This run uses the IHP SG13G2 PDK with a modified .lib file. The gates' delay, capacitance and power values were changed, so the results differ from those of the original IHP SG13G2. The other PDK files (.lef, .gds, wire RC) are unchanged.

[config.mk]
export PLATFORM = ihp-sg13g2
export DESIGN_NAME = i2s_sample_fifo
export DESIGN_NICKNAME = d
export VERILOG_FILES = /design/src/rtl/i2s_sample_fifo.sv
export SDC_FILE = /design/constraint.sdc
export NUM_CORES = 1
export LEC_CHECK = 0
export BUFFER_PORTS_ARGS = -buffer_cell sg13g2_buf_2
export CAP_MARGIN = 25
export CELL_PAD_IN_SITES_DETAIL_PLACEMENT = 1
export CELL_PAD_IN_SITES_GLOBAL_PLACEMENT = 2
export CORE_ASPECT_RATIO = 1.1
export CORE_UTILIZATION = 48
export CTS_CLUSTER_DIAMETER = 150
export DETAILED_ROUTE_END_ITERATION = 16
export GPL_TIMING_DRIVEN = 0
export LIB_FILES = /design/modified/sg13g2_stdcell_typ_1p20V_25C.lib
export PLACE_DENSITY_LB_ADDON = 0.2
export SYNTH_ARGS = -nofsm -noshare
export SYNTH_HDL_FRONTEND = slang
export SYNTH_SLANG_ARGS = --single-unit
[constraint.sdc]
create_clock -name CLK -period 2.8 [get_ports CLK]
set_clock_uncertainty 0.05 [all_clocks]
set_input_delay 0.56 -clock CLK [delete_from_list [all_inputs] [get_ports CLK]]
set_output_delay 0.56 -clock CLK [all_outputs]
set_load 0.005 [all_outputs]
[src/rtl/i2s_sample_fifo.sv]
// Sample FIFO between a producer and an I2S master: primes to PRIME_LEVEL, then pops one
// sample per LCK frame. Optional macro I2S_FIFO_HOLD_EN holds SMP on underrun/fill frames.
module i2s_sample_fifo #(
  parameter int unsigned DEPTH_LOG2  = 4,
  parameter int unsigned PRIME_LEVEL = 8
) (
  input  logic                  CLK,
  input  logic                  RST,
  input  logic [15:0]           IN_DATA,
  input  logic                  IN_VALID,
  output logic                  IN_READY,
  input  logic                  LCK,
  output logic [15:0]           SMP,
  output logic [DEPTH_LOG2:0]   LEVEL,
  output logic                  UNDERRUN,
  output logic                  OVERRUN
);

  localparam int unsigned DEPTH = 1 << DEPTH_LOG2;
  localparam int unsigned LW    = DEPTH_LOG2 + 1;
  localparam int unsigned PW    = DEPTH_LOG2;

  localparam logic [LW-1:0] LEVEL_FULL  = LW'(DEPTH);
  localparam logic [LW-1:0] LEVEL_PRIME = LW'(PRIME_LEVEL);
  localparam logic [LW-1:0] LEVEL_ONE   = LW'(1);
  localparam logic [PW-1:0] PTR_ONE     = PW'(1);

  typedef enum logic {StFill, StRun} state_e;

  state_e        r_state;
  state_e        w_state_d;
  logic [15:0]   r_mem [DEPTH];
  logic [PW-1:0] r_wr_ptr;
  logic [PW-1:0] r_rd_ptr;
  logic [LW-1:0] r_level;
  logic [LW-1:0] w_level_d;
  logic [15:0]   r_smp;
  logic [15:0]   w_smp_d;
  logic [15:0]   w_idle_smp;
  logic          r_lck_q;
  logic          r_underrun;
  logic          r_overrun;
  logic          w_ready;
  logic          w_push;
  logic          w_pop;
  logic          w_underrun;
  logic          w_frame_start;

  assign w_ready       = (r_level != LEVEL_FULL);
  assign w_push        = IN_VALID & w_ready;
  assign w_frame_start = r_lck_q & ~LCK;

  // Value SMP takes on a frame start that has no sample to play.
`ifdef I2S_FIFO_HOLD_EN
  assign w_idle_smp = r_smp;
`else
  assign w_idle_smp = 16'h0000;
`endif

  always_comb begin
    w_state_d  = r_state;
    w_pop      = 1'b0;
    w_underrun = 1'b0;
    w_smp_d    = r_smp;
    unique case (r_state)
      StFill: begin
        if (r_level >= LEVEL_PRIME) w_state_d = StRun;
        if (w_frame_start) w_smp_d = w_idle_smp;
      end
      StRun: begin
        if (w_frame_start) begin
          if (r_level != '0) begin
            w_pop   = 1'b1;
            w_smp_d = r_mem[r_rd_ptr];
          end else begin
            w_underrun = 1'b1;
            w_state_d  = StFill;
            w_smp_d    = w_idle_smp;
          end
        end
      end
      default: w_state_d = StFill;
    endcase
  end

  always_comb begin
    w_level_d = r_level;
    unique case ({w_push, w_pop})
      2'b10:   w_level_d = r_level + LEVEL_ONE;
      2'b01:   w_level_d = r_level - LEVEL_ONE;
      default: w_level_d = r_level;
    endcase
  end

  always_ff @(posedge CLK) begin
    if (RST) begin
      r_state    <= StFill;
      r_wr_ptr   <= '0;
      r_rd_ptr   <= '0;
      r_level    <= '0;
      r_smp      <= '0;
      r_lck_q    <= 1'b0;
      r_underrun <= 1'b0;
      r_overrun  <= 1'b0;
    end else begin
      r_state    <= w_state_d;
      r_level    <= w_level_d;
      r_smp      <= w_smp_d;
      r_lck_q    <= LCK;
      r_underrun <= w_underrun;
      r_overrun  <= IN_VALID & ~w_ready;
      if (w_push) r_wr_ptr <= r_wr_ptr + PTR_ONE;
      if (w_pop)  r_rd_ptr <= r_rd_ptr + PTR_ONE;
    end
  end

  // Storage needs no reset; stale entries are unreachable once the pointers clear.
  always_ff @(posedge CLK) begin
    if (w_push && !RST) r_mem[r_wr_ptr] <= IN_DATA;
  end

  assign IN_READY = w_ready;
  assign SMP      = r_smp;
  assign LEVEL    = r_level;
  assign UNDERRUN = r_underrun;
  assign OVERRUN  = r_overrun;

endmodule

[ihp-sg13g2_excerpts/config.mk]
# Excerpt of ihp-sg13g2/config.mk
# A value set with ?= is a default, which the design's own settings replace.
export DONT_USE_CELLS += \
sg13g2_lgcp_1 \
sg13g2_sighold \
sg13g2_slgcp_1 \
sg13g2_dfrbp_2
export MIN_ROUTING_LAYER    ?= Metal2
export MAX_ROUTING_LAYER    ?= Metal5
[ihp-sg13g2_excerpts/tech.lef]
# Excerpt of ihp-sg13g2/lef/sg13g2_tech.lef
LAYER Metal2
  TYPE ROUTING ;
  DIRECTION VERTICAL ;
  PITCH 0.48 ;
  WIDTH 0.20 ;
END Metal2
LAYER Metal3
  TYPE ROUTING ;
  DIRECTION HORIZONTAL ;
  PITCH 0.42 ;
  WIDTH 0.20 ;
END Metal3
LAYER Metal4
  TYPE ROUTING ;
  DIRECTION VERTICAL ;
  PITCH 0.48 ;
  WIDTH 0.20 ;
END Metal4
LAYER Metal5
  TYPE ROUTING ;
  DIRECTION HORIZONTAL ;
  PITCH 0.42 ;
  WIDTH 0.20 ;
END Metal5
# Excerpt of ihp-sg13g2/lef/sg13g2_stdcell.lef
SITE CoreSite
  CLASS CORE ;
  SIZE 0.48 BY 3.78 ;
END CoreSite
[ihp-sg13g2_excerpts/setRC.tcl]
# Excerpt of ihp-sg13g2/setRC.tcl
# kohm/um and pF/um, for estimates until the routed wires are extracted.
set_layer_rc -layer Metal2 -resistance 2.53519E-03 -capacitance 1.69121E-04
set_layer_rc -layer Metal3 -resistance 1.54329E-03 -capacitance 1.82832E-04
set_layer_rc -layer Metal4 -resistance 6.31424E-04 -capacitance 1.66454E-04
set_layer_rc -layer Metal5 -resistance 6.84051E-04 -capacitance 8.57431E-05
set_wire_rc -signal -resistance 2.07259E-03 -capacitance 1.73072E-04
set_wire_rc -clock -resistance 2.48603E-03 -capacitance 1.44812E-04
[ihp-sg13g2_excerpts/modified/cells.lib]
/* modified .lib: these are not the original PDK's values */
/* An excerpt, not the whole library; the values are the modified ones that the flow read. It holds,
   for a selection of cell families, the type with the most instances after synthesis of run 1. It
   also covers part of the worst setup path after layout of run 1. Some of that path's arcs have
   their delay table, with only the index points near the path's slews and loads. Of an arc's
   conditions, only those that set its delay on the path are kept. The other tables are samples, cut
   to their first index points. Other cells, attributes and tables are omitted. */
/* /design/modified/sg13g2_stdcell_typ_1p20V_25C.lib (modified) */
library (sg13g2_stdcell_typ_1p20V_25C) {
  delay_model : table_lookup;
  capacitive_load_unit (1,pf);
  leakage_power_unit : "1pW";
  time_unit : "1ns";
  voltage_unit : "1V";
  nom_voltage : 1.2;
  power_lut_template (POWER_7x7ds1) {
    variable_1 : input_transition_time;
    variable_2 : total_output_net_capacitance;
  }
  lu_table_template (TIMING_DELAY_7x7ds1) {
    variable_1 : input_net_transition;
    variable_2 : total_output_net_capacitance;
  }
  power_lut_template (passive_POWER_7x1ds1) {
    variable_1 : input_transition_time;
  }
  cell (sg13g2_a21oi_1) {
    area : 9.072;
    cell_leakage_power : 326.259;
    pin (Y) {
      direction : "output";
      function : "!((A1*A2)+B1)";
      timing () {
        related_pin : "A1";
        timing_sense : negative_unate;
        timing_type : combinational;
        cell_rise (TIMING_DELAY_7x7ds1) {
          index_1 ("0.0186, 0.0966, 0.174");
          index_2 ("0.001, 0.0234, 0.039");
          values ( \
            "0.073649, 0.280564, 0.421916", \
            "0.114057, 0.331524, 0.473542", \
            "0.136176, 0.37437, 0.518194" \
          );
        }
      }
    }
    pin (A1) {
      direction : "input";
      capacitance : 0.00440032;
      rise_capacitance : 0.00435944;
      fall_capacitance : 0.0044412;
    }
    pin (A2) {
      direction : "input";
      capacitance : 0.00445226;
      rise_capacitance : 0.0045199;
      fall_capacitance : 0.00438461;
    }
    pin (B1) {
      direction : "input";
      capacitance : 0.0042023;
      rise_capacitance : 0.00430525;
      fall_capacitance : 0.00409937;
    }
  }
  cell (sg13g2_and3_1) {
    area : 12.7008;
    cell_leakage_power : 416.52;
    pin (X) {
      direction : "output";
      function : "(A*B*C)";
      timing () {
        related_pin : "A";
        timing_sense : positive_unate;
        timing_type : combinational;
        cell_rise (TIMING_DELAY_7x7ds1) {
          index_1 ("0.0186, 0.0966");
          index_2 ("0.001, 0.0234, 0.039");
          values ( \
            "0.106981, 0.196955, 0.24927", \
            "0.144823, 0.235403, 0.288062" \
          );
        }
      }
    }
    pin (A) {
      direction : "input";
      capacitance : 0.00355001;
      rise_capacitance : 0.00354004;
      fall_capacitance : 0.00355996;
    }
    pin (B) {
      direction : "input";
      capacitance : 0.00352017;
      rise_capacitance : 0.00357914;
      fall_capacitance : 0.00346121;
    }
    pin (C) {
      direction : "input";
      capacitance : 0.00353147;
      rise_capacitance : 0.00360725;
      fall_capacitance : 0.00345569;
    }
  }
  cell (sg13g2_buf_1) {
    area : 7.2576;
    cell_leakage_power : 231.666;
    pin (X) {
      direction : "output";
      function : "A";
      internal_power () {
        related_pin : "A";
        rise_power (POWER_7x7ds1) {
          index_1 ("0.0186, 0.0966");
          index_2 ("0.001, 0.0234, 0.039");
          values ( \
            "0.0044001, 0.0047158, 0.0047077", \
            "0.00419115, 0.00444991, 0.00450905" \
          );
        }
      }
    }
    pin (A) {
      direction : "input";
      capacitance : 0.00233129;
      rise_capacitance : 0.00236151;
      fall_capacitance : 0.00230107;
    }
  }
  cell (sg13g2_buf_16) {
    area : 45.36;
    pin (X) {
      direction : "output";
      function : "A";
      timing () {
        related_pin : "A";
        timing_sense : positive_unate;
        timing_type : combinational;
        cell_rise (TIMING_DELAY_7x7ds1) {
          index_1 ("0.0186, 0.0966, 0.174");
          index_2 ("0.001, 0.3744");
          values ( \
            "0.0839544, 0.194913", \
            "0.140415, 0.253164", \
            "0.177039, 0.292812" \
          );
        }
      }
    }
    pin (A) {
      direction : "input";
      capacitance : 0.0175614;
      rise_capacitance : 0.0178559;
      fall_capacitance : 0.0172669;
    }
  }
  cell (sg13g2_dfrbpq_1) {
    area : 48.9888;
    cell_leakage_power : 1500.92;
    pin (Q) {
      direction : "output";
      function : "IQ";
      timing () {
        related_pin : "CLK";
        timing_sense : non_unate;
        timing_type : rising_edge;
        cell_rise (TIMING_DELAY_7x7ds1) {
          index_1 ("0.0186, 0.0966");
          index_2 ("0.001, 0.0234, 0.039");
          values ( \
            "0.161001, 0.228203, 0.272818", \
            "0.199699, 0.267493, 0.312228" \
          );
        }
      }
    }
    pin (CLK) {
      direction : "input";
      capacitance : 0.00337901;
      rise_capacitance : 0.00362261;
      fall_capacitance : 0.00309481;
      internal_power () {
        rise_power (passive_POWER_7x1ds1) {
          index_1 ("0.0186, 0.0966");
          values ( \
            "0.0079537, 0.00767556" \
          );
        }
      }
    }
    pin (D) {
      direction : "input";
      capacitance : 0.00173194;
      rise_capacitance : 0.00171963;
      fall_capacitance : 0.00174426;
    }
    pin (RESET_B) {
      direction : "input";
      capacitance : 0.00620573;
      rise_capacitance : 0.00621784;
      fall_capacitance : 0.00619562;
    }
    ff (IQ,IQN) {
      clear : "RESET_B'";
      clocked_on : "CLK";
      next_state : "D";
    }
  }
  cell (sg13g2_inv_1) {
    area : 5.4432;
    cell_leakage_power : 84.4243;
    pin (Y) {
      direction : "output";
      function : "!(A)";
      timing () {
        related_pin : "A";
        timing_sense : negative_unate;
        timing_type : combinational;
        cell_rise (TIMING_DELAY_7x7ds1) {
          index_1 ("0.0186, 0.0966, 0.174");
          index_2 ("0.001, 0.0234, 0.039");
          values ( \
            "0.0298188, 0.123101, 0.185799", \
            "0.0577584, 0.1847, 0.249896", \
            "0.071716, 0.233493, 0.306294" \
          );
        }
      }
    }
    pin (A) {
      direction : "input";
      capacitance : 0.00412913;
      rise_capacitance : 0.00420365;
      fall_capacitance : 0.00405462;
    }
  }
  cell (sg13g2_mux2_1) {
    area : 18.144;
    cell_leakage_power : 559.19;
    pin (X) {
      direction : "output";
      function : "(!S*A0)+(S*A1)";
      timing () {
        related_pin : "S";
        timing_sense : negative_unate;
        timing_type : combinational;
        when : "(A0 * !A1)";
        cell_fall (TIMING_DELAY_7x7ds1) {
          index_1 ("0.174, 0.3294, 0.6408");
          index_2 ("0.001, 0.0234");
          values ( \
            "0.160411, 0.215097", \
            "0.185739, 0.240503", \
            "0.222786, 0.27757" \
          );
        }
      }
      internal_power () {
        related_pin : "S";
        rise_power (POWER_7x7ds1) {
          index_1 ("0.0186, 0.0966");
          index_2 ("0.001, 0.0234");
          values ( \
            "0.0058999, 0.00614729", \
            "0.00584053, 0.00607537" \
          );
        }
      }
    }
    pin (A0) {
      direction : "input";
      capacitance : 0.00308641;
      rise_capacitance : 0.00313354;
      fall_capacitance : 0.00303927;
    }
    pin (A1) {
      direction : "input";
      capacitance : 0.00320192;
      rise_capacitance : 0.00324886;
      fall_capacitance : 0.00315498;
    }
    pin (S) {
      direction : "input";
      capacitance : 0.00560584;
      rise_capacitance : 0.00565721;
      fall_capacitance : 0.00555447;
    }
  }
  cell (sg13g2_nand4_1) {
    area : 10.8864;
    cell_leakage_power : 245.412;
    pin (Y) {
      direction : "output";
      function : "!(A*B*C*D)";
      timing () {
        related_pin : "A";
        timing_sense : negative_unate;
        timing_type : combinational;
        cell_rise (TIMING_DELAY_7x7ds1) {
          index_1 ("0.0186, 0.0966, 0.174");
          index_2 ("0.001, 0.0234");
          values ( \
            "0.0381562, 0.127053", \
            "0.0735354, 0.187597", \
            "0.0911002, 0.235878" \
          );
        }
      }
    }
    pin (A) {
      direction : "input";
      capacitance : 0.00298587;
      rise_capacitance : 0.00301857;
      fall_capacitance : 0.00295316;
    }
    pin (B) {
      direction : "input";
      capacitance : 0.00313075;
      rise_capacitance : 0.00323126;
      fall_capacitance : 0.00303024;
    }
    pin (C) {
      direction : "input";
      capacitance : 0.00315023;
      rise_capacitance : 0.00326396;
      fall_capacitance : 0.00303651;
    }
    pin (D) {
      direction : "input";
      capacitance : 0.00311931;
      rise_capacitance : 0.00324612;
      fall_capacitance : 0.00299252;
    }
  }
  cell (sg13g2_nor2_1) {
    area : 7.2576;
    cell_leakage_power : 179.115;
    pin (Y) {
      direction : "output";
      function : "!(A+B)";
    }
    pin (A) {
      direction : "input";
      capacitance : 0.00428736;
      rise_capacitance : 0.00424717;
      fall_capacitance : 0.00432754;
    }
    pin (B) {
      direction : "input";
      capacitance : 0.00411587;
      rise_capacitance : 0.00421981;
      fall_capacitance : 0.00401193;
    }
  }
  cell (sg13g2_nor4_2) {
    area : 21.7728;
    pin (Y) {
      direction : "output";
      function : "!(A+B+C+D)";
      timing () {
        related_pin : "D";
        timing_sense : negative_unate;
        timing_type : combinational;
        cell_rise (TIMING_DELAY_7x7ds1) {
          index_1 ("0.0966, 0.174, 0.3294");
          index_2 ("0.001, 0.0468, 0.078");
          values ( \
            "0.132402, 0.559262, 0.842963", \
            "0.159747, 0.601039, 0.884464", \
            "0.197996, 0.689097, 0.974205" \
          );
        }
      }
    }
    pin (A) {
      direction : "input";
      capacitance : 0.00812002;
      rise_capacitance : 0.00802621;
      fall_capacitance : 0.00821381;
    }
    pin (B) {
      direction : "input";
      capacitance : 0.0080612;
      rise_capacitance : 0.00803673;
      fall_capacitance : 0.00808564;
    }
    pin (C) {
      direction : "input";
      capacitance : 0.0079976;
      rise_capacitance : 0.00803721;
      fall_capacitance : 0.007958;
    }
    pin (D) {
      direction : "input";
      capacitance : 0.0078029;
      rise_capacitance : 0.00806334;
      fall_capacitance : 0.00754246;
    }
  }
  cell (sg13g2_o21ai_1) {
    area : 9.072;
    cell_leakage_power : 187.427;
    pin (Y) {
      direction : "output";
      function : "!((A1+A2)*B1)";
      timing () {
        related_pin : "A2";
        timing_sense : negative_unate;
        timing_type : combinational;
        cell_fall (TIMING_DELAY_7x7ds1) {
          index_1 ("0.0186, 0.0966, 0.174");
          index_2 ("0.001, 0.0234");
          values ( \
            "0.0495462, 0.168428", \
            "0.0788327, 0.212614", \
            "0.0948418, 0.249042" \
          );
        }
      }
    }
    pin (A1) {
      direction : "input";
      capacitance : 0.00438302;
      rise_capacitance : 0.00450343;
      fall_capacitance : 0.0042626;
    }
    pin (A2) {
      direction : "input";
      capacitance : 0.00434278;
      rise_capacitance : 0.0045858;
      fall_capacitance : 0.00409976;
    }
    pin (B1) {
      direction : "input";
      capacitance : 0.00417252;
      rise_capacitance : 0.00428951;
      fall_capacitance : 0.00405553;
    }
  }
  cell (sg13g2_or4_2) {
    area : 16.3296;
    cell_leakage_power : 273.837;
    pin (X) {
      direction : "output";
      function : "(A+B+C+D)";
      timing () {
        related_pin : "A";
        timing_sense : positive_unate;
        timing_type : combinational;
        cell_rise (TIMING_DELAY_7x7ds1) {
          index_1 ("0.0966, 0.174");
          index_2 ("0.001, 0.0468, 0.078");
          values ( \
            "0.110789, 0.179074, 0.218961", \
            "0.140523, 0.210429, 0.250058" \
          );
        }
      }
    }
    pin (A) {
      direction : "input";
      capacitance : 0.00344101;
      rise_capacitance : 0.00345532;
      fall_capacitance : 0.00342669;
    }
    pin (B) {
      direction : "input";
      capacitance : 0.00334347;
      rise_capacitance : 0.0033865;
      fall_capacitance : 0.00330045;
    }
    pin (C) {
      direction : "input";
      capacitance : 0.00330109;
      rise_capacitance : 0.00336637;
      fall_capacitance : 0.00323581;
    }
    pin (D) {
      direction : "input";
      capacitance : 0.0031866;
      rise_capacitance : 0.00332747;
      fall_capacitance : 0.00304574;
    }
  }
  cell (sg13g2_tiehi) {
    area : 7.2576;
    cell_leakage_power : 112.068;
    pin (L_HI) {
      direction : "output";
      function : "1";
    }
  }
  cell (sg13g2_xnor2_1) {
    area : 14.5152;
    cell_leakage_power : 459.65;
    pin (Y) {
      direction : "output";
      function : "!(A^B)";
      timing () {
        related_pin : "A";
        timing_sense : non_unate;
        timing_type : combinational;
        cell_rise (TIMING_DELAY_7x7ds1) {
          index_1 ("0.0186, 0.0966");
          index_2 ("0.001, 0.0234, 0.039");
          values ( \
            "0.0522203, 0.178958, 0.265293", \
            "0.0786603, 0.20984, 0.296524" \
          );
        }
      }
    }
    pin (A) {
      direction : "input";
      capacitance : 0.00764563;
      rise_capacitance : 0.00769077;
      fall_capacitance : 0.0076005;
    }
    pin (B) {
      direction : "input";
      capacitance : 0.0069201;
      rise_capacitance : 0.00694907;
      fall_capacitance : 0.00689113;
    }
  }
}
The following results are with the modified .lib, not the original.
## Word-level counts from Yosys, hierarchy flattened

Memory sizes are Yosys's and may differ from the RTL's. A register that Yosys moved wholly into a read port is not among the register bits.
Index checks and enable logic that the tools add are counted.

- Add/sub/neg operators: 4
- Order comparisons: 1
- Equal/unequal tests: 5
- Multiplexer cells: 16
- Bitwise gates (word level): 7
- Reductions and logical operators: 6

Operators by type and width:

| cell | count |
|---|---|
| two-way mux 16 bit | 3 |
| one-hot mux 16 bit (2 select lines) | 1 |
| one-hot mux 5 bit (2 select lines) | 1 |
| adder 4 x 1 -> 4 bit, second input constant | 2 |
| two-way mux 1 bit | 8 |
| two-way mux 4 bit | 2 |
| adder 5 x 1 -> 5 bit, second input constant | 1 |
| greater-or-equal comparator 5 x 4 -> 1 bit, second input constant | 1 |
| inequality test 5 bit, second input constant | 1 |
| nonzero test 5 bit | 1 |
| subtractor 5 x 1 -> 5 bit, second input constant | 1 |
| inverter 1 bit | 4 |
| bitwise AND 1 bit | 3 |
| OR reduction 3 bit | 1 |
| equality test 2 x 1 -> 1 bit, second input constant | 1 |
| equality test 2 bit, second input constant | 1 |
| inequality test 2 x 1 -> 1 bit, second input constant | 1 |
| inequality test 2 bit, second input constant | 1 |
| one-hot mux 1 bit (2 select lines) | 1 |
| AND reduction 2 bit | 1 |
| nonzero test 2 bit | 1 |
| logical AND 1 bit | 1 |
| zero test 1 bit | 1 |

- Bits in registers: 33
- RAM bits: 256
- Output and inout bits: 24
- Word-level logic and storage cells: 48
- Memories: 1

Memories:

| memory | depth | bits a word | rd ports | clocked after Yosys merged registers in | write ports | RTL line | text |
|---|---|---|---|---|---|---|---|
| r_mem | 16 | 16 | 1 | 1 | 1 | 32 | `logic [15:0] r_mem [DEPTH];` |

## Logic depth before layout (Yosys ltp)

Gate-level depths: netlist of run 1.

- Word-level depth: 6
- Mapped depth: 8
- Mapped depth without buffers: 4

## Least setup slack after synthesis of run 1

No wires, ideal clock.

- Path type: input -> register
- From: input port RST
- To: memory r_mem[11][10]
- Setup time: 125 ps
- Arrival: 2145 ps
- Data required time: 2625 ps
- Path slack: 480 ps
- Cell stages on the path: 6
- Buffers on the path: 3
- Path through: buf_1 -> nand3b_1 -> buf_2 -> nor4_2 -> buf_2 -> mux2_1

- Cells in the longest elaborated chain, start to end: 4

RTL lines:

| element | RTL line | text |
|---|---|---|
| start: declaration | 8 | `input logic RST,` |
| zero test 1 bit | 119 | `if (w_push && !RST) r_mem[r_wr_ptr] <= IN_DATA;` |
| logical AND 1 bit | 119 |  |
| two-way mux 1 bit | 119 |  |
| two-way mux 1 bit (not written as such) | 119 |  |
| end: declaration | 32 |  |

No other way between the ends.

## Final worst setup path of run 1

- From: register r_level[0] (netlist: LEVEL[0])
- To: memory r_mem[11][11]

- Cells in the longest elaborated chain, start to end: 5

RTL lines:

| element | RTL line | text |
|---|---|---|
| start: declaration | 35 | `logic [LW-1:0] r_level;` |
| start signal: assignment | 107 | `r_level <= w_level_d;` |
| inequality test 5 bit | 49 | `assign w_ready = (r_level != LEVEL_FULL);` |
| bitwise AND 1 bit | 50 | `assign w_push = IN_VALID & w_ready;` |
| logical AND 1 bit | 119 |  |
| two-way mux 1 bit | 119 |  |
| two-way mux 1 bit (not written as such) | 119 |  |

No other way between the ends.

## The excerpt's cells in the synthesized netlist of run 1

Instances and area:

| cell type | count | area (µm²) |
|---|---|---|
| dfrbpq_1 | 293 | 14353.7 |
| mux2_1 | 287 | 5207.3 |
| buf_1 | 66 | 479.0 |
| nand4_1 | 42 | 457.2 |
| nor2_1 | 20 | 145.2 |
| inv_1 | 9 | 49.0 |
| o21ai_1 | 8 | 72.6 |
| a21oi_1 | 7 | 63.5 |
| buf_16 | 6 | 272.2 |
| nor4_2 | 4 | 87.1 |
| xnor2_1 | 2 | 29.0 |
| and3_1 | 2 | 25.4 |
| or4_2 | 1 | 16.3 |
| tiehi | 1 | 7.3 |
| other types (20) | 178 | 3802.9 |
| total | 926 | 25067.7 |

## Worst setup path after layout of run 1, arc by arc

Loads are pin plus wire capacitance. Wire resistance can move a delay away from a plain table lookup.

- Path type: register -> register
- Clock arrival at the launching flip-flop: 0.5140 ns

Arcs:

| cell type | arc | edge in and out | input wire delay (ns) | input transition (ns) | fanout | load capacitance (pF) | arc delay (ns) | arrival at the output (ns) |
|---|---|---|---|---|---|---|---|---|
| dfrbpq_1 | CLK->Q | rise->rise | 0.0000 | 0.0449 | 2 | 0.0219 | 0.2368 | 0.7508 |
| buf_16 | A->X | rise->rise | 0.0002 | 0.0989 | 2 | 0.0096 | 0.1441 | 0.8951 |
| buf_2 | A->X | rise->rise | 0.0000 | 0.0305 | 8 | 0.0432 | 0.1896 | 1.0848 |
| or4_2 | A->X | rise->rise | 0.0003 | 0.1447 | 2 | 0.0110 | 0.1444 | 1.2296 |
| o21ai_1 | A2->Y | rise->fall | 0.0001 | 0.0371 | 1 | 0.0036 | 0.0708 | 1.3005 |
| buf_2 | A->X | fall->fall | 0.0000 | 0.0892 | 7 | 0.0578 | 0.2526 | 1.5531 |
| nor4_2 | D->Y | fall->rise | 0.0018 | 0.1465 | 1 | 0.0033 | 0.1723 | 1.7272 |
| buf_2 | A->X | rise->rise | 0.0000 | 0.1621 | 2 | 0.0236 | 0.2243 | 1.9514 |
| buf_2 | A->X | rise->rise | 0.0008 | 0.0922 | 3 | 0.0431 | 0.2339 | 2.1862 |
| buf_1 | A->X | rise->rise | 0.0008 | 0.1457 | 8 | 0.0961 | 0.5466 | 2.7335 |
| mux2_1 | S->X | rise->fall | 0.0028 | 0.5901 | 1 | 0.0032 | 0.2222 | 2.9585 |

- Arrival: 2.9585 ns
- Data required time: 3.1425 ns
- Path slack: 0.1840 ns

The following results are with the modified .lib, not the original.
==> flow_summary.ini, run 1 <==
[power_and_ir_drop]
power_density_mw_per_mm2 = 271.9
p_int_mw = 6.388
sw_frac_of_total_pct = 22.05
p_switching_mw = 1.808
p_leak_nw = 3009
irDropWorstVdd_mv = 3.723
pwr-share-comb_pct = 7.1
p_clk_share_pct = 38.4
seq_power_share_pct = 54.4
total_power_mw = 8.199

[synth]
synthesis.area_mm2 = 0.02507
syn_inst = 926
yosysSeqAreaShare_pct = 57.26
synthDistinctLibCells = 34
yosysWarningCount = 1
ys_seq_elements = 293
yosys.area.top_type = dfrbpq_1
syn_avg_cell_area_um2 = 27.07
netlist_top_cells_area = dfrbpq_1 (57%), mux2_1 (21%), mux4_1 (9.7%), buf_1 (1.9%), nand4_1 (1.8%)
synth-main-ff-cell = dfrbpq_1
synth.top_cells.by_count = dfrbpq_1 (293), mux2_1 (287), buf_1 (66)
synth_top_cell_area_share_pct = 57.26
synth_most_common_cell = dfrbpq_1

[die]
die_w_um = 252.9
fp.dieH_um = 274.7
ios = 44
core.rowCount = 63
tap-cell-count = 0
core_area_mm2 = 0.05178
start_util_pct = 48.41
dieArea_mm2 = 0.06946

[clock_network]
numCtsBuffers = 46
insertion_delay_ps = 510
clkTransAtPathRegs_ps = 40
clk_path_buf_depth = 3
cts_hold_buf = 0
root_buffer = buf_8
cts.htree.levels = 3
cts_tree = done
clock-sinks = 293

[timing]
slew_headroom_pct = 74.27
worst_pin_slew_ps = 645.1
fanout_violations = 0
slew_viol_final = 0
hold_violations = 0
period_share_pct = 93.43
max_freq_mhz = 382.3
period_needed_ps = 2616
setup_violations = 0
rsz0062_at_grt = no

[cells_and_area]
nNetsFinal = 1385
register_area_mm2 = 0.01435
fin_util_pct = 58.24
diodes = 0
drive_above_1_share_pct = 12.29
multi_input_area_mm2 = 0.009350
syn_to_final_growth_pct = 20.30
nFillCells = 2902

[setup_path]
critPathKind = register to register
r2r_cells = 10
critPathLaunchType = register
cpMostUsedCell = buf_2
critPathLaunch = LEVEL[0]
cp-end-kind = register
worstPathRequired_ps = 3140
worstPathArrival_ps = 2960
worst-path-max-fanout = 8
cp_num_cells = 10
crit_family = buffers and inverters
slowest_delay_ps = 550
path_buf_inv = 6
slowest_stage = buf_1
cp_cell_sequence = buf_16 > buf_2 > or4_2 > o21ai_1 > buf_2 > nor4_2 > buf_2 > buf_2 > buf_1 > mux2_1
r2r-start = LEVEL[0]

[placed_design]
hpwl_mm = 41.66
port_buffers = 25
place.gp.congestion = 0.4539

[global_routing]
grt_pass1_vias = 9222
grt_overflow_total = 0
grt_usage_pct = 10.57
grt_max_degree = 9
antenna_found_initial = 0
grt_pass1_wl_mm = 79.81

[worst_hold_path]
hold_depth = 1
worstHoldPathType = register to register
holdCritStartpoint = r_mem[0][12]

[routing]
drt-initial-drc-count = 416
wl_metal4_um = 692
vias = 8372
drc = 0
routed.top_layer = Metal4
wl_metal3_mm = 25.74
drt-pass1-iter-count = 4
wl_mm = 56.00
post_drt_via_cell_ratio = 6.124
ant_nets = 0
wl_per_cell_um = 40.96
wl_metal2_mm = 29.57

[status]
status = finished clean

[run]
max_cap_violations = 0
[registers in the layout, indices dropped and copies added, names as in the netlist, named ones only]
| register | flops |
|---|---|
| UNDERRUN | 1 |
| OVERRUN | 1 |
| r_rd_ptr | 4 |
| r_lck_q | 1 |
| r_mem | 256 |
| SMP | 16 |
| LEVEL | 5 |
| r_wr_ptr | 4 |
| r_state | 1 |
[per-stage QoR]
step | setup slack (ps) | hold WS, ps | std cells | area, um2 | setup TNS [ps]
floorplan | 480.1 | 239.4 | 1218 | 27190 | 0
global placement | -549.7 | 248.3 | 1243 | 27410 | -13680
detailed placement | -1210 | 249.4 | 1307 | 27880 | -101420
CTS | 3.181 | 264.1 | 1367 | 30100 | 0
global route | 8.658 | 269.8 | 1367 | 30160 | 0
finish | 184.0 | 260.4 | 1367 | 30160 | 0
[power groups by stage]
stage | sequential (mW) | clock (mW) | combinational [mW]
6_report | 4.46 | 3.15 | 0.584
3_5_place_dp | 4.52 | 0 | 0.571
2_1_floorplan | 4.48 | 0 | 0.411
5_1_grt | 4.48 | 3.30 | 0.646
4_1_cts | 4.46 | 3.17 | 0.577
3_3_place_gp | 4.51 | 0 | 0.541
[cells in the final DEF, fill, tap and decap left out]
| master | count |
|---|---|
| mux2_2 | 6 |
| buf_2 | 58 |
| nand2_2 | 1 |
| buf_1 | 105 |
| nand3b_1 | 4 |
| nor2_1 | 18 |
| buf_8 | 25 |
| nor4_2 | 4 |
| a221oi_1 | 2 |
| nand2b_1 | 3 |
| tiehi | 293 |
| and3_1 | 2 |
| buf_4 | 21 |
| inv_1 | 9 |
| o21ai_1 | 8 |
| or3_1 | 1 |
| mux2_1 | 287 |
| nor2b_1 | 5 |
| nor3_2 | 1 |
| buf_16 | 46 |
| or4_2 | 1 |
| a21oi_1 | 7 |
| xnor2_1 | 2 |
| nand3_1 | 26 |
| a22oi_1 | 1 |
| a21oi_2 | 2 |
| inv_2 | 1 |
| nand4_1 | 42 |
| nor3_1 | 4 |
| nand2_1 | 20 |
| a21o_1 | 1 |
| dfrbpq_1 | 293 |
| nor2_2 | 2 |
| mux4_1 | 64 |
| and2_1 | 2 |
[layer usage]
| metal | GRT usage (%) | vias up |
|---|---|---|
| Metal4 | 0 | 0 |
| Metal2 | 25.69 | 3978 |
| Metal3 | 17.43 | 93 |
| Metal1 | - | 4301 |
| Metal5 | 0 | - |
[cells by family after synthesis]
kind of cell | synth area share [%]
muxes | 30.98
DFF | 57.26
and+or+nand+nor | 5.305
buffers and inverters | 5.443
AOI/OAI and AO/OA | 0.8684
xor gates and xnor gates | 0.1158
other | 0.02895
[timing repair]
| action | in CTS | in global routing |
|---|---|---|
| endpoints found under the hold margin | 0 | 0 |
| setup endpoints to repair | 171 | 132 |
| resized for setup | 28 | 17 |
| pin swaps | 6 | 1 |
| setup buffers | 10 | 0 |
[final cells by class]
class                      count  share of cell area (%)
clock buffer                  50                   6.799
tie                          293                   7.052
multi-input combinational    516                   31.00
timing repair buffer          99                   2.978
sequential                   293                   47.60
buffer                       106                   4.380
inverter                      10                  0.1865
[path summary, 6_finish.rpt]
check	end	slack (ps)
worst min register to register	r_mem[0][12]	260
worst max-delay path	r_mem[11][11]	180
worst max register to register	r_mem[11][11]	180
worst min-delay path	r_mem[0][12]	260
Power figures use the tool's default switching activity.
==> run 2, diff against run 1 <==
Settings changed: CORE_UTILIZATION 48 to 45, GPL_TIMING_DRIVEN 0 to default.
The following results are with the modified .lib, not the original.
==> flow_summary.ini, run 2 (synthesis results as in run 1) <==
[status]
status = finished clean

[setup_path]
r2r_slack_ps = 460
reg2reg_to = r_mem[9][12]
r2r_cells = 8
r2r-start = LEVEL[2]
critPathKind = register to output port
cp-end-kind = output port
cp_cell_sequence = nor4_2 > nand2_1 > buf_2
slowest_stage = nor4_2
worstPathArrival_ps = 1760
slowest_delay_ps = 390
worstPathRequired_ps = 2190
critPathLaunchType = register
worst-path-max-fanout = 8

[routing]
drc = 0
ant_nets = 0
drt-initial-drc-count = 323
vias = 7948
post_drt_via_cell_ratio = 5.931
drt-pass1-iter-count = 4
wl_mm = 45.76
wl_per_cell_um = 34.15

[cells_and_area]
drive_above_1_share_pct = 10.60
stdcell_count = 1340
largest_register_ffs = 256
nFillCells = 3195
design_area_mm2 = 0.02946
largest-register = r_mem
register_area_mm2 = 0.01435
diodes = 0
syn_to_final_growth_pct = 17.51
layout_common_cells = dfrbpq_1 (293), tiehi (293), mux2_1 (287), buf_1 (102), mux4_1 (64)
nNetsFinal = 1358
multi_input_area_mm2 = 0.009342

[timing]
setup_ws_ps = 432.2
fin_hold_ws_ps = 228.8
setup_violations = 0
slew_viol_final = 0
period_share_pct = 84.57
tns_ps = 0
max_freq_mhz = 422.3
slew_headroom_pct = 76.56
hold_violations = 0
fanout_violations = 0
worst_pin_slew_ps = 587.7
rsz0062_at_grt = no
period_needed_ps = 2368

[placed_design]
hpwl_mm = 34.72
placed_cell_area_mm2 = 0.02741
place.gp.congestion = 0.4560
placedCellCount = 1290
pre_cts_ws_ps = 257.3
port_buffers = 43

[clock_network]
clk_path_buf_depth = 3
cts_hold_buf = 0
insertion_delay_ps = 520
clock-sinks = 293
cts.htree.levels = 3
root_buffer = buf_8
postCtsSetupBuffers = 0
cts_tree = done
cts_resized = 0
clkTransAtPathRegs_ps = 40
numCtsBuffers = 46

[global_routing]
grt_max_degree = 9
grt_usage_pct = 8.227
grt_overflow_total = 0
grt_pass1_vias = 8973
grt_pass1_wl_mm = 69.47
antenna_found_initial = 0

[die]
ios = 44
tap-cell-count = 0
core_area_mm2 = 0.05519
fp.dieH_um = 282.5
start_util_pct = 45.42
dieArea_mm2 = 0.07347
core.rowCount = 65
die_w_um = 260.0

[worst_hold_path]
holdCritStartpoint = IN_DATA[0]
hold_depth = 2
worstHoldPathType = primary input to register
holdPathEnd = r_mem[10][0]

[run]
max_cap_violations = 0

[power_and_ir_drop]
p_leak_nw = 3469
irDropWorstVdd_mv = 3.776
power_density_mw_per_mm2 = 276.7
==> run 2: final cells by class <==
| class | instances | area share, % |
|---|---|---|
| Sequential cell | 293 | 48.73 |
| Multi-Input combinational cell | 516 | 31.72 |
| Tie cell | 293 | 7.219 |
| Clock buffer | 50 | 6.960 |
| Timing Repair Buffer | 178 | 5.186 |
| Inverter | 10 | 0.1909 |
==> run 2: layer usage <==
layer | GRT usage (%) | wire length, um | vias to the layer above
Metal5 | 0 | 0 | -
Metal4 | 0 | 517 | 0
Metal3 | 14.23 | 21960 | 59
Metal2 | 19.13 | 23270 | 3649
Metal1 | - | - | 4240
==> run 2: how the worst max path moves through the flow <==
stage,start,endpoint,slack [ps],cells past startpoint
floorplan,RST,r_mem[11][10],480,6
global placement,RST,r_mem[14][2],240,7
detailed placement,RST,r_mem[14][8],260,7
CTS,LEVEL[1],IN_READY,320,3
global route,LEVEL[1],IN_READY,140,3
finish,LEVEL[1],IN_READY,430,3
==> run 2: through the flow <==
step | total power [mW] | utilization, %
2_1_floorplan | 4.887 | -
3_3_place_gp | 5.065 | 49.65
3_5_place_dp | 5.084 | 49.65
4_1_cts | 8.205 | 53.37
5_1_grt | 8.443 | 53.37
6_report | 8.152 | 53.37
==> run 2: critical path: cells and delay by family (launching register included) <==
kind                   cells  cell delay (ps)
buffers and inverters      1              220
DFF                        1              270
and+or+nand+nor            2              750
==> run 2: power breakdown <==
group	total [mW]	switching (mW)	internal, mW
Combinational	0.551	0.309	0.241
Sequential	4.47	0.116	4.35
Clock	3.13	1.35	1.78
Total	8.15	1.77	6.38
==> run 3, diff against run 2 <==
Settings changed: ABC_AREA from default to 1, CORE_UTILIZATION 45 to 43.
Clock period 2.8 ns to 2.5 ns, I/O delays scaled along.
The following results are with the modified .lib, not the original.
==> flow_summary.ini, run 3 <==
[synth]
syn_avg_cell_area_um2 = 17.57
synth-main-ff-cell = dfrbpq_1
yosysWarningCount = 1
ys_seq_elements = 293
yosys.area.top_type = dfrbpq_1
synth_top_cell_area_share_pct = 55.40
syn_inst = 1475
yosysSeqAreaShare_pct = 55.40
synthDistinctLibCells = 34
synth_most_common_cell = dfrbpq_1
netlist_top_cells_area = dfrbpq_1 (55%), mux2_1 (12%), o21ai_1 (8.1%), nand2_1 (6.8%), a21oi_1 (3.5%)
synth.top_cells.by_count = dfrbpq_1 (293), nand2_1 (241), o21ai_1 (230)
synthesis.area_mm2 = 0.02591

[setup_path]
slowest_delay_ps = 380
path_buf_inv = 4
worstPathRequired_ps = 2840
slowest_stage = buf_1
cpMostUsedCell = o21ai_1
critPathLaunchType = register
cp_cell_sequence = buf_8 > buf_2 > buf_1 > o21ai_1 > a21oi_1 > o21ai_1 > nand3_1 > nand3_1 > o21ai_1 > nand2_1 > inv_1
crit_family = buffers and inverters
cp-end-kind = register
worstPathArrival_ps = 2660
worst-path-max-fanout = 8
critPathKind = register to register

[placed_design]
port_buffers = 43
placedCellCount = 1888
place.gp.congestion = 0.4458
hpwl_mm = 41.74

[die]
start_util_pct = 43.76
core.rowCount = 67
ios = 44
dieArea_mm2 = 0.07868
tap-cell-count = 0
core_area_mm2 = 0.05920
die_w_um = 269.0
fp.dieH_um = 292.5

[cells_and_area]
layout_common_cells = dfrbpq_1 (293), tiehi (293), nand2_1 (241), o21ai_1 (230), mux2_1 (170)
drive_above_1_share_pct = 11.24
nFillCells = 3878
syn_to_final_growth_pct = 20.44
nNetsFinal = 1958
diodes = 0
stdcell_count = 1940
largest-register = r_mem
largest_register_ffs = 256

[clock_network]
cts.htree.levels = 3
clkTransAtPathRegs_ps = 40
numCtsBuffers = 46
insertion_delay_ps = 530
clock-sinks = 293
cts_tree = done
clk_path_buf_depth = 3
root_buffer = buf_8
cts_hold_buf = 0

[routing]
wl_mm = 55.01
ant_nets = 0
drt-pass1-iter-count = 4
drt-initial-drc-count = 459
wl_per_cell_um = 28.36
vias = 10750
post_drt_via_cell_ratio = 5.543
drc = 0

[global_routing]
grt_pass1_vias = 11630
grt_max_degree = 9
grt_pass1_wl_mm = 84.28
grt_overflow_total = 0
grt_usage_pct = 9.246
antenna_found_initial = 0

[power_and_ir_drop]
total_power_mw = 9.076
power_density_mw_per_mm2 = 290.9
irDropWorstVdd_mv = 6.878
p_leak_nw = 3568

[timing]
worst_pin_slew_ps = 508.1
rsz0062_at_grt = no
hold_violations = 0
fanout_violations = 0
max_freq_mhz = 430.6
period_share_pct = 92.88
slew_headroom_pct = 79.73
setup_violations = 0
period_needed_ps = 2322
slew_viol_final = 0
tns_ps = 0

[status]
status = finished clean

[run]
max_cap_violations = 0

[worst_hold_path]
worstHoldPathType = primary input to register
==> run 3: changes by cell type after synthesis, sizes merged, moves of 31 or more <==
cell,change
a21oi,+91
inv,+154
mux2,-117
mux4,-64
nand2,+226
nand3,+31
nand4,-40
o21ai,+222
==> run 3: through the flow <==
stage	area, um2	hold slack, ps	utilization [%]	worst slack (ps)
final	31210	174.7	52.71	177.9
after detailed placement	29040	249.0	49.06	-563.6
after CTS	31100	141.9	52.53	1.686
after global routing	31210	136.2	52.71	3.384
after floorplan	28030	239.1	-	375.6
after global placement	29040	247.7	49.06	-500.5
==> run 3: cell type report <==
| cell class | instances | area (um2) | share of cell area (%) |
|---|---|---|---|
| clock buffer | 50 | 2050 | 6.570 |
| tie | 293 | 2126 | 6.814 |
| inverter | 164 | 910.8 | 2.919 |
| timing repair buffer | 248 | 2371 | 7.599 |
| sequential | 293 | 14350 | 46.00 |
| multi-input combinational | 892 | 9393 | 30.10 |
==> run 3: metal layers <==
metal	up-vias	wire length (um)	GRT usage (%)
Metal3	95	22390	13.71
Metal1	5732	-	-
Metal2	4927	31710	24.01
Metal4	0	919	0.3835
Metal5	-	0	0
==> run 3: path summary, 6_finish.rpt <==
path,from,end,slack [ps],depth (start not counted)
max,register,SMP[15],180,11
min,IN_DATA[1],r_mem[9][1],170,2
max reg2reg,register,SMP[15],180,11
min reg2reg,r_mem[10][0],r_mem[10][0],260,1
==> run 3: worst register-to-register path, stage by stage, from the launching register on <==
cell,delay [ps]
dfrbpq_1,290
buf_8,220
buf_2,250
buf_1,380
o21ai_1,130
a21oi_1,160
o21ai_1,130
nand3_1,110
nand3_1,190
o21ai_1,100
nand2_1,120
inv_1,70
==> run 3: cell families (layout without fill, tap and decap cells) <==
group                     Yosys count  count (layout)  synth area share, %
xor gates and xnor gates            6               6               0.3361
muxes                             176             176                12.37
buffers and inverters             289             462                8.320
AOI/OAI and AO/OA                 350             350                12.42
DFF                               293             293                55.40
other                               1             293              0.02801
and+or+nand+nor                   360             360                11.13
==> run 3: where the power goes <==
part           switching (mW)  total [mW]  internal (mW)
combinational           0.447       0.648          0.201
clock                    1.53        3.53           2.00
sequential             0.0943        4.90           4.80
==> run 3: timing repair <==
action | in CTS | in global routing
setup buffers | 0 | 2
setup endpoints to repair | 4 | 27
gates resized for setup | 2 | 22
pin swaps | 2 | 5
hold endpoints to repair | 0 | 0
